`src/rtl/paralelo_serial_tx.sv`:
```
// Parallel-to-serial transmitter: MSB-first byte serialiser with a comma preamble and idle fill.
// Optional periodic skip-byte insertion is enabled by defining PS_SKIP_EN.
module paralelo_serial_tx #(
  parameter int         SYNC_COUNT  = 4,
  parameter logic [7:0] COMMA       = 8'hBC,
  parameter logic [7:0] SKIP_BYTE   = 8'h7C,
  parameter int         SKIP_PERIOD = 16
) (
  input  logic       clk_32f,
  input  logic       reset,
  input  logic [7:0] data_in,
  input  logic       valid_in,
  output logic       ready_out,
  output logic       data_out,
  output logic       active_out
);

  typedef enum logic {
    ST_SYNC   = 1'b0,
    ST_ACTIVE = 1'b1
  } state_t;

  state_t      state_q,    state_d;
  logic [7:0]  shreg_q,    shreg_d;
  logic [2:0]  bit_cnt_q,  bit_cnt_d;
  logic [3:0]  sync_cnt_q, sync_cnt_d;
  logic        active_q,   active_d;
  logic        load_slot;
  logic        skip_slot;

  // Out-of-range configurations break the counter widths or make the skip byte indistinguishable.
  if (SYNC_COUNT < 1 || SYNC_COUNT > 15) begin : g_bad_sync_count
    $error("paralelo_serial_tx: SYNC_COUNT must be in 1..15");
  end
  if (SKIP_PERIOD < 2 || SKIP_PERIOD > 255) begin : g_bad_skip_period
    $error("paralelo_serial_tx: SKIP_PERIOD must be in 2..255");
  end
  if (SKIP_BYTE == COMMA) begin : g_bad_skip_byte
    $error("paralelo_serial_tx: SKIP_BYTE must differ from COMMA");
  end

  assign load_slot = (bit_cnt_q == 3'd7);

`ifdef PS_SKIP_EN
  logic [7:0] slot_cnt_q, slot_cnt_d;

  assign skip_slot = (state_q == ST_ACTIVE) && (slot_cnt_q == 8'(SKIP_PERIOD - 1));

  always_ff @(posedge clk_32f or negedge reset) begin
    if (!reset) begin
      slot_cnt_q <= 8'd0;
    end else begin
      slot_cnt_q <= slot_cnt_d;
    end
  end

  // Only ACTIVE load edges advance the slot counter; it sits at zero during SYNC.
  always_comb begin
    slot_cnt_d = slot_cnt_q;
    if (state_q != ST_ACTIVE) begin
      slot_cnt_d = 8'd0;
    end else if (load_slot) begin
      slot_cnt_d = skip_slot ? 8'd0 : slot_cnt_q + 8'd1;
    end
  end
`else
  assign skip_slot = 1'b0;
`endif

  assign ready_out  = (state_q == ST_ACTIVE) && load_slot && !skip_slot;
  assign data_out   = shreg_q[7];
  assign active_out = active_q;

  always_ff @(posedge clk_32f or negedge reset) begin
    if (!reset) begin
      state_q    <= ST_SYNC;
      shreg_q    <= 8'h00;
      bit_cnt_q  <= 3'd7;
      sync_cnt_q <= 4'd0;
      active_q   <= 1'b0;
    end else begin
      state_q    <= state_d;
      shreg_q    <= shreg_d;
      bit_cnt_q  <= bit_cnt_d;
      sync_cnt_q <= sync_cnt_d;
      active_q   <= active_d;
    end
  end

  always_comb begin
    state_d    = state_q;
    shreg_d    = {shreg_q[6:0], 1'b0};
    bit_cnt_d  = bit_cnt_q + 3'd1;
    sync_cnt_d = sync_cnt_q;
    active_d   = active_q;

    if (load_slot) begin
      bit_cnt_d = 3'd0;
      unique case (state_q)
        ST_SYNC: begin
          shreg_d = COMMA;
          if (sync_cnt_q != 4'(SYNC_COUNT)) begin
            sync_cnt_d = sync_cnt_q + 4'd1;
          end
          // The last preamble comma and the ACTIVE flag land on the same edge.
          if (sync_cnt_q == 4'(SYNC_COUNT - 1)) begin
            state_d  = ST_ACTIVE;
            active_d = 1'b1;
          end
        end
        ST_ACTIVE: begin
          if (skip_slot) begin
            shreg_d = SKIP_BYTE;
          end else if (valid_in) begin
            shreg_d = data_in;
          end else begin
            shreg_d = COMMA;
          end
        end
        default: begin
          state_d = ST_SYNC;
        end
      endcase
    end
  end

endmodule
```
`config.mk`:
```
export PLATFORM = asap7
export DESIGN_NAME = paralelo_serial_tx
export DESIGN_NICKNAME = d
export VERILOG_FILES = /design/src/rtl/paralelo_serial_tx.sv
export SDC_FILE = /design/constraint.sdc
export NUM_CORES = 1
export LEC_CHECK = 0
export BUFFER_PORTS_ARGS = -buffer_cell BUFx4_ASAP7_75t_R
export CORE_AREA = 1 1 5.7 5.9
export CORNER = WC
export DETAILED_ROUTE_END_ITERATION = 12
export DIE_AREA = 0 0 6.7 6.9
export PLACE_DENSITY = 0.73
export RECOVER_POWER = 50
export SYNTH_ARGS = -nofsm -noshare
export SYNTH_HDL_FRONTEND = slang
export SYNTH_SLANG_ARGS = --single-unit
```
`constraint.sdc`:
```
# times in ps, capacitances in fF
create_clock -name clk_32f -period 850 [get_ports clk_32f]
set_clock_uncertainty 10 [all_clocks]
set_input_delay 212.5 -clock clk_32f [delete_from_list [all_inputs] [get_ports clk_32f]]
set_output_delay 212.5 -clock clk_32f [all_outputs]
set_load 0.5 [all_outputs]
```
==> out/qor.yml, run 1 <==
detailed_routing:
  wl_m3_um: 69
  ant_nets: 0
  via_count: 662
  firstDrtPassIters: 2
  first_iter_violations: 1
  routed_via_density: 5.02
  route.m4.wl_um: 15
  wl_per_cell_um: 1.17
  m2_length_um: 54
  drc: 0
  totalWireLength_um: 155
logic_synthesis:
  synth_top_area_frac: 0.586
  synth_area_leaders: "DFFASRHQNx1 59%, INVx1 5.6%, OA21x2 5.6%"
  synth_comb_area_leader: "compound AO/OA/AOI/OAI gates"
  ys_async_sr_fraction: 1.00
  yosys_register_bits: 17
  synth_area_sq_um: 11.0
  synthXorXnorAreaFrac: 0.0610
  ys_dominant_reg_cell: "DFFASRHQNx1"
  syn_inst: 67
  syn_area_per_cell_sq_um: 0.164
  yosysTopAreaCell: "DFFASRHQNx1"
  synth_most_common_cell: "DFFASRHQNx1"
  synth_fa_ha_area_frac: 0
  synth_warnings: 1
  synth_common_cells: "17 x DFFASRHQNx1, 14 x INVx1, 6 x OA21x2, 5 x OR3x1, 3 x OAI21x1"
  ys_seq_area_frac: 0.586
  synth-simple-area-share: 0.137
  synth.distinct_cells: 22
  synth-compound-area-share: 0.138
timing:
  final.setup.tns_ps: 0
  slew_viol_final: 0
  fin_crit_ps: 580
  worst_slew_pin_slew_ps: 117
  finalSetupViolCount: 0
  rsz0062_at_grt: "false"
  fin_crit_sh: 0.683
  hold_violations: 0
  max_slew_margin: 0.635
  max_freq_mhz: 1720
hold_path:
  hold_depth: 1
  worstHoldPathType: "flip-flop to flip-flop"
global_routing:
  globalRouteOverflowTotal: 0
  grt_pass1_wl_um: 269
  grt_pass1_vias: 644
  m4_usage: 0.0246
  grtUsageTotal: 0.0480
  gr-max-usage-layer: "M2"
  m2_usage: 0.0930
  use_m3: 0.0823
  grt_max_degree: 18
finish:
  diodes: 0
  layout-drive-gt1-share: 0.306
  area_growth_pct: 29.7
  stdcell_area_sq_um: 14.3
  final_core_util: 0.669
  final_nets: 110
clock_network:
  cts_setup_buffers: 0
  cts_tree: "done"
  clk_pin_slew_ps: 47
  worstSkewPairLatency_ps: 67
  clockBufferDepth: 2
  h-tree-depth: 1
  cts.sinks: 17
  cts_buffers: 3
  cts-root-buf: "BUFx2"
  hold_buffers: 0
  ctsResizeCount: 0
pwr:
  internal_power_uw: 21.7
  power_density_nw_per_um2: 2030
  seqPwrFrac: 0.481
  power.total_uw: 28.9
  ir_worst_vdd_v: 0.00116
  p_sw_uw: 7.07
  combinationalPowerShare: 0.087
  clockPowerShare: 0.432
  power_leakage_nw: 138
  swShare: 0.245
status:
  outcome: "finished, final reports clean"
floorplanning:
  die_h_um: 6.90
  num_rows: 17
  ios: 14
  fp.dieArea_sq_um: 46.2
  start_util: 0.516
  core-area_sq_um: 21.3
  die_w_um: 6.70
placement:
  portBuffers: 13
  place.gp.congestion: 0.494
  dpl.hpwl_um: 124
  place_area_sq_um: 13.9
critical_path:
  path_class: "flip-flop to output pin"
  cp_data_arrival_time_ps: 358
  required_ps: 628
  cp-start-kind: "flip-flop"
  path_max_fanout: 6
  ff2ff_path_depth: 3
  critPathCaptureType: "output pin"
flow_run:
  cap_violations: 0
==> registers in the layout, summed over array words and instances (netlist names) <==
name / count
state_q: 1
bit_cnt_q: 3
sync_cnt_q: 4
shreg_q: 8
active_out: 1
==> area by class of cell <==
type / instances / area (sq um)
tie: 17 / 0.744
tap: 34 / 0.991
inverter: 15 / 0.671
clock buffer: 4 / 0.423
sequential: 17 / 6.44
fill: 122 / 7.06
timing repair buffer: 13 / 1.30
multi-input combinational: 32 / 3.69
==> worst max-delay path, stage by stage, from the launching register on <==
cell         delay (ps)
DFFASRHQNx1         132
OR4x2                96
INVx2                24
BUFx4                38
==> metal layers <==
layer | up-vias | share of wire
M7 | - | 0
M6 | 0 | 0
M5 | 0 | 0.097
M4 | 15 | 0.097
M3 | 32 | 0.45
M2 | 355 | 0.35
M1 | 260 | -
==> power by group through the flow <==
| stage | Sequential [mW] | Combinational (mW) | Clock [mW] |
|---|---|---|---|
| finish | 0.0139 | 0.00252 | 0.0125 |
| global route | 0.0139 | 0.00268 | 0.0132 |
| CTS | 0.0139 | 0.00256 | 0.0127 |
| detailed placement | 0.0143 | 0.00256 | 0 |
| global placement | 0.0143 | 0.00255 | 0 |
| floorplan | 0.0143 | 0.00109 | 0 |
==> final timing paths <==
path                              start       endpoint  slack, ps
setup / recovery           bit_cnt_q[0]      ready_out        270
hold / removal               active_out     active_out         69
setup reg to reg           bit_cnt_q[0]  sync_cnt_q[3]        496
hold reg to reg              active_out     active_out         69
max in group asynchronous         reset   bit_cnt_q[2]        623
min in group asynchronous         reset     shreg_q[6]        139
==> cell families (layout without fill, tap and decap cells) <==
group / count (synthesis) / in the layout
buf+inv: 17 / 32
simple gates: 15 / 15
other cells: 1 / 17
xor+xnor: 4 / 4
compound gates: 13 / 13
flops: 17 / 17
==> cell usage in the layout, fill, tap and decap left out <==
| cell | netlist | routed |
|---|---|---|
| XNOR2x2 | 1 | 1 |
| NAND2x1 | 1 | 1 |
| XOR2x2 | 1 | 1 |
| XNOR2x1 | 2 | 2 |
| AO32x1 | 2 | 2 |
| BUFx2 | 2 | 4 |
| AO31x2 | 1 | 1 |
| DFFASRHQNx1 | 17 | 17 |
| AND3x1 | 2 | 2 |
| OAI21x1 | 3 | 3 |
| OR5x1 | 1 | 1 |
| NOR3x1 | 1 | 1 |
| NOR2x1 | 1 | 1 |
| TIEHIx1 | 1 | 17 |
| BUFx10 | 0 | 1 |
| OR4x2 | 2 | 2 |
| OR3x1 | 5 | 5 |
| BUFx4 | 0 | 12 |
| INVx2 | 1 | 1 |
| AO21x1 | 1 | 1 |
| OR4x1 | 1 | 1 |
| OA21x2 | 6 | 6 |
| INVx1 | 14 | 14 |
| OR3x2 | 1 | 1 |
==> per-stage QoR <==
| step | hold WS, ps | worst slack [ps] | instances |
|---|---|---|---|
| floorplan | 68.0 | 403 | 83 |
| global placement | 72.0 | 359 | 128 |
| detailed placement | 72.0 | 355 | 128 |
| CTS | 70.9 | 270 | 132 |
| global route | 74.7 | 257 | 132 |
| finish | 69.5 | 270 | 132 |
No activity file was read; power rests on OpenSTA's default activity.
==> inputs of run 2 (changes only) <==
--- a/config.mk
+++ b/config.mk
@@ -6,11 +6,11 @@
 export NUM_CORES = 1
 export LEC_CHECK = 0
 export BUFFER_PORTS_ARGS = -buffer_cell BUFx4_ASAP7_75t_R
-export CORE_AREA = 1 1 5.7 5.9
+export CORE_AREA = 1 1 5.9 6.1
 export CORNER = WC
 export DETAILED_ROUTE_END_ITERATION = 12
-export DIE_AREA = 0 0 6.7 6.9
-export PLACE_DENSITY = 0.73
+export DIE_AREA = 0 0 6.9 7.1
+export PLACE_DENSITY = 0.71
 export RECOVER_POWER = 50
 export SYNTH_ARGS = -nofsm -noshare
 export SYNTH_HDL_FRONTEND = slang
==> constraint.sdc (replaced) <==
# times in ps, capacitances in fF
create_clock -name clk_32f -period 532 [get_ports clk_32f]
set_clock_uncertainty 10 [all_clocks]
set_input_delay 133 -clock clk_32f [delete_from_list [all_inputs] [get_ports clk_32f]]
set_output_delay 133 -clock clk_32f [all_outputs]
set_load 0.5 [all_outputs]
==> out/qor.yml, run 2 (synthesis gave the netlist of run 1 again) <==
floorplanning:
  core-area_sq_um: 23.6
  num_rows: 18
  fp.dieArea_sq_um: 49.0
  start_util: 0.465
  ios: 14
  die_w_um: 6.90
  die_h_um: 7.10
timing:
  fin_hold_ws_ps: 62.5
  fin_crit_ps: 501
  max_slew_margin: 0.627
  max_freq_mhz: 2000
  rsz0062_at_grt: "false"
  final.setup.tns_ps: 0
  fin_crit_sh: 0.941
  fin_ws_ps: 31.2
  finalSetupViolCount: 0
  hold_violations: 0
  slew_viol_final: 0
  worst_slew_pin_slew_ps: 119
finish:
  reg_top3: "shreg_q: 8 flops, sync_cnt_q: 4 flops, bit_cnt_q: 3 flops"
  diodes: 0
  area_growth_pct: 30.2
  layout-drive-gt1-share: 0.306
  top_register: "shreg_q"
  largest_reg_flops: 8
  final_nets: 110
  layout_common_cells: "17 x DFFASRHQNx1, 17 x TIEHIx1, 14 x INVx1, 12 x BUFx4, 6 x OA21x2"
status:
  outcome: "finished, final reports clean"
flow_run:
  cap_violations: 0
placement:
  place.gp.congestion: 0.487
  portBuffers: 13
  place_ws_ps: 116
  dpl.hpwl_um: 135
global_routing:
  grt_pass1_vias: 710
  grt_pass1_wl_um: 295
  grt_max_degree: 18
  grtUsageTotal: 0.0481
  globalRouteOverflowTotal: 0
detailed_routing:
  route.m4.wl_um: 12
  ant_nets: 0
  wl_per_cell_um: 1.26
  m2_length_um: 61
  first_iter_violations: 16
  via_count: 667
  wl_m3_um: 84
  drc: 0
  routed_via_density: 4.98
  totalWireLength_um: 169
  firstDrtPassIters: 2
pwr:
  swShare: 0.245
  internal_power_uw: 34.6
  ir_worst_vdd_v: 0.00146
  power.total_uw: 46.0
  combinationalPowerShare: 0.087
  power_leakage_nw: 138
  seqPwrFrac: 0.482
  p_sw_uw: 11.3
  power_density_nw_per_um2: 3210
  clockPowerShare: 0.431
clock_network:
  hold_buffers: 0
  cts_tree: "done"
  worstSkewPairLatency_ps: 66
  h-tree-depth: 1
  clk_pin_slew_ps: 47
  clockBufferDepth: 2
  cts_setup_buffers: 0
  cts.sinks: 17
  ctsResizeCount: 0
  cts_buffers: 3
  cts-root-buf: "BUFx2"
critical_path:
  crit_family: "flip-flops"
  cp_cell_sequence: "OR4x2 > INVx2 > BUFx4"
  critPathCaptureType: "output pin"
  cp_slowest_cell: "DFFASRHQNx1"
  required_ps: 389
  worst-path-buf-inv: 2
  cp_data_arrival_time_ps: 358
  path_max_fanout: 6
  max_stage_delay_ps: 132
  cp-start-kind: "flip-flop"
  path_class: "flip-flop to output pin"
hold_path:
  worstHoldPathType: "primary input to asynchronous set/reset pin"
-- run 2: cell counts in the layout (fill, tap and decap cells not counted) --
Identical to the previous run, type by type.
-- run 2: layer usage --
layer	share of wire	global-route usage
M5	0.059	0.0325
M4	0.071	0.0192
M7	0	0
M3	0.50	0.0945
M2	0.36	0.0919
M6	0	0
-- run 2: power groups by stage --
stage | combinational [mW] | clock, mW | sequential [mW]
floorplan | 0.00170 | 0 | 0.0228
global placement | 0.00401 | 0 | 0.0229
detailed placement | 0.00407 | 0 | 0.0229
CTS | 0.00407 | 0.0202 | 0.0222
global route | 0.00428 | 0.0211 | 0.0222
finish | 0.00400 | 0.0198 | 0.0222
-- run 2: worst paths after layout --
| kind | from | endpoint | slack (ps) | cells past startpoint |
|---|---|---|---|---|
| setup / recovery | bit_cnt_q[0] | ready_out | 31 | 3 |
| hold reg to reg | active_out | active_out | 70 | 1 |
| hold / removal | reset | shreg_q[0] | 62 | 1 |
| max in group asynchronous | reset | bit_cnt_q[2] | 382 | 1 |
| min in group clk_32f | active_out | active_out | 70 | 1 |
| setup reg to reg | bit_cnt_q[0] | sync_cnt_q[3] | 173 | 3 |
-- run 2: cell type report --
class,count,area [sq um]
Multi-Input combinational cell,32,3.69
Fill cell,134,9.30
Clock buffer,4,0.423
Timing Repair Buffer,13,1.30
Tap cell,36,1.05
Inverter,15,0.671
Sequential cell,17,6.44
Tie cell,17,0.744
-- run 2: per-stage QoR --
step,util,instances,area (sq um)
finish,0.606,134,14.3
global route,0.606,134,14.3
CTS,0.607,134,14.3
detailed placement,0.590,130,13.9
global placement,0.590,130,13.9
floorplan,-,83,11.7
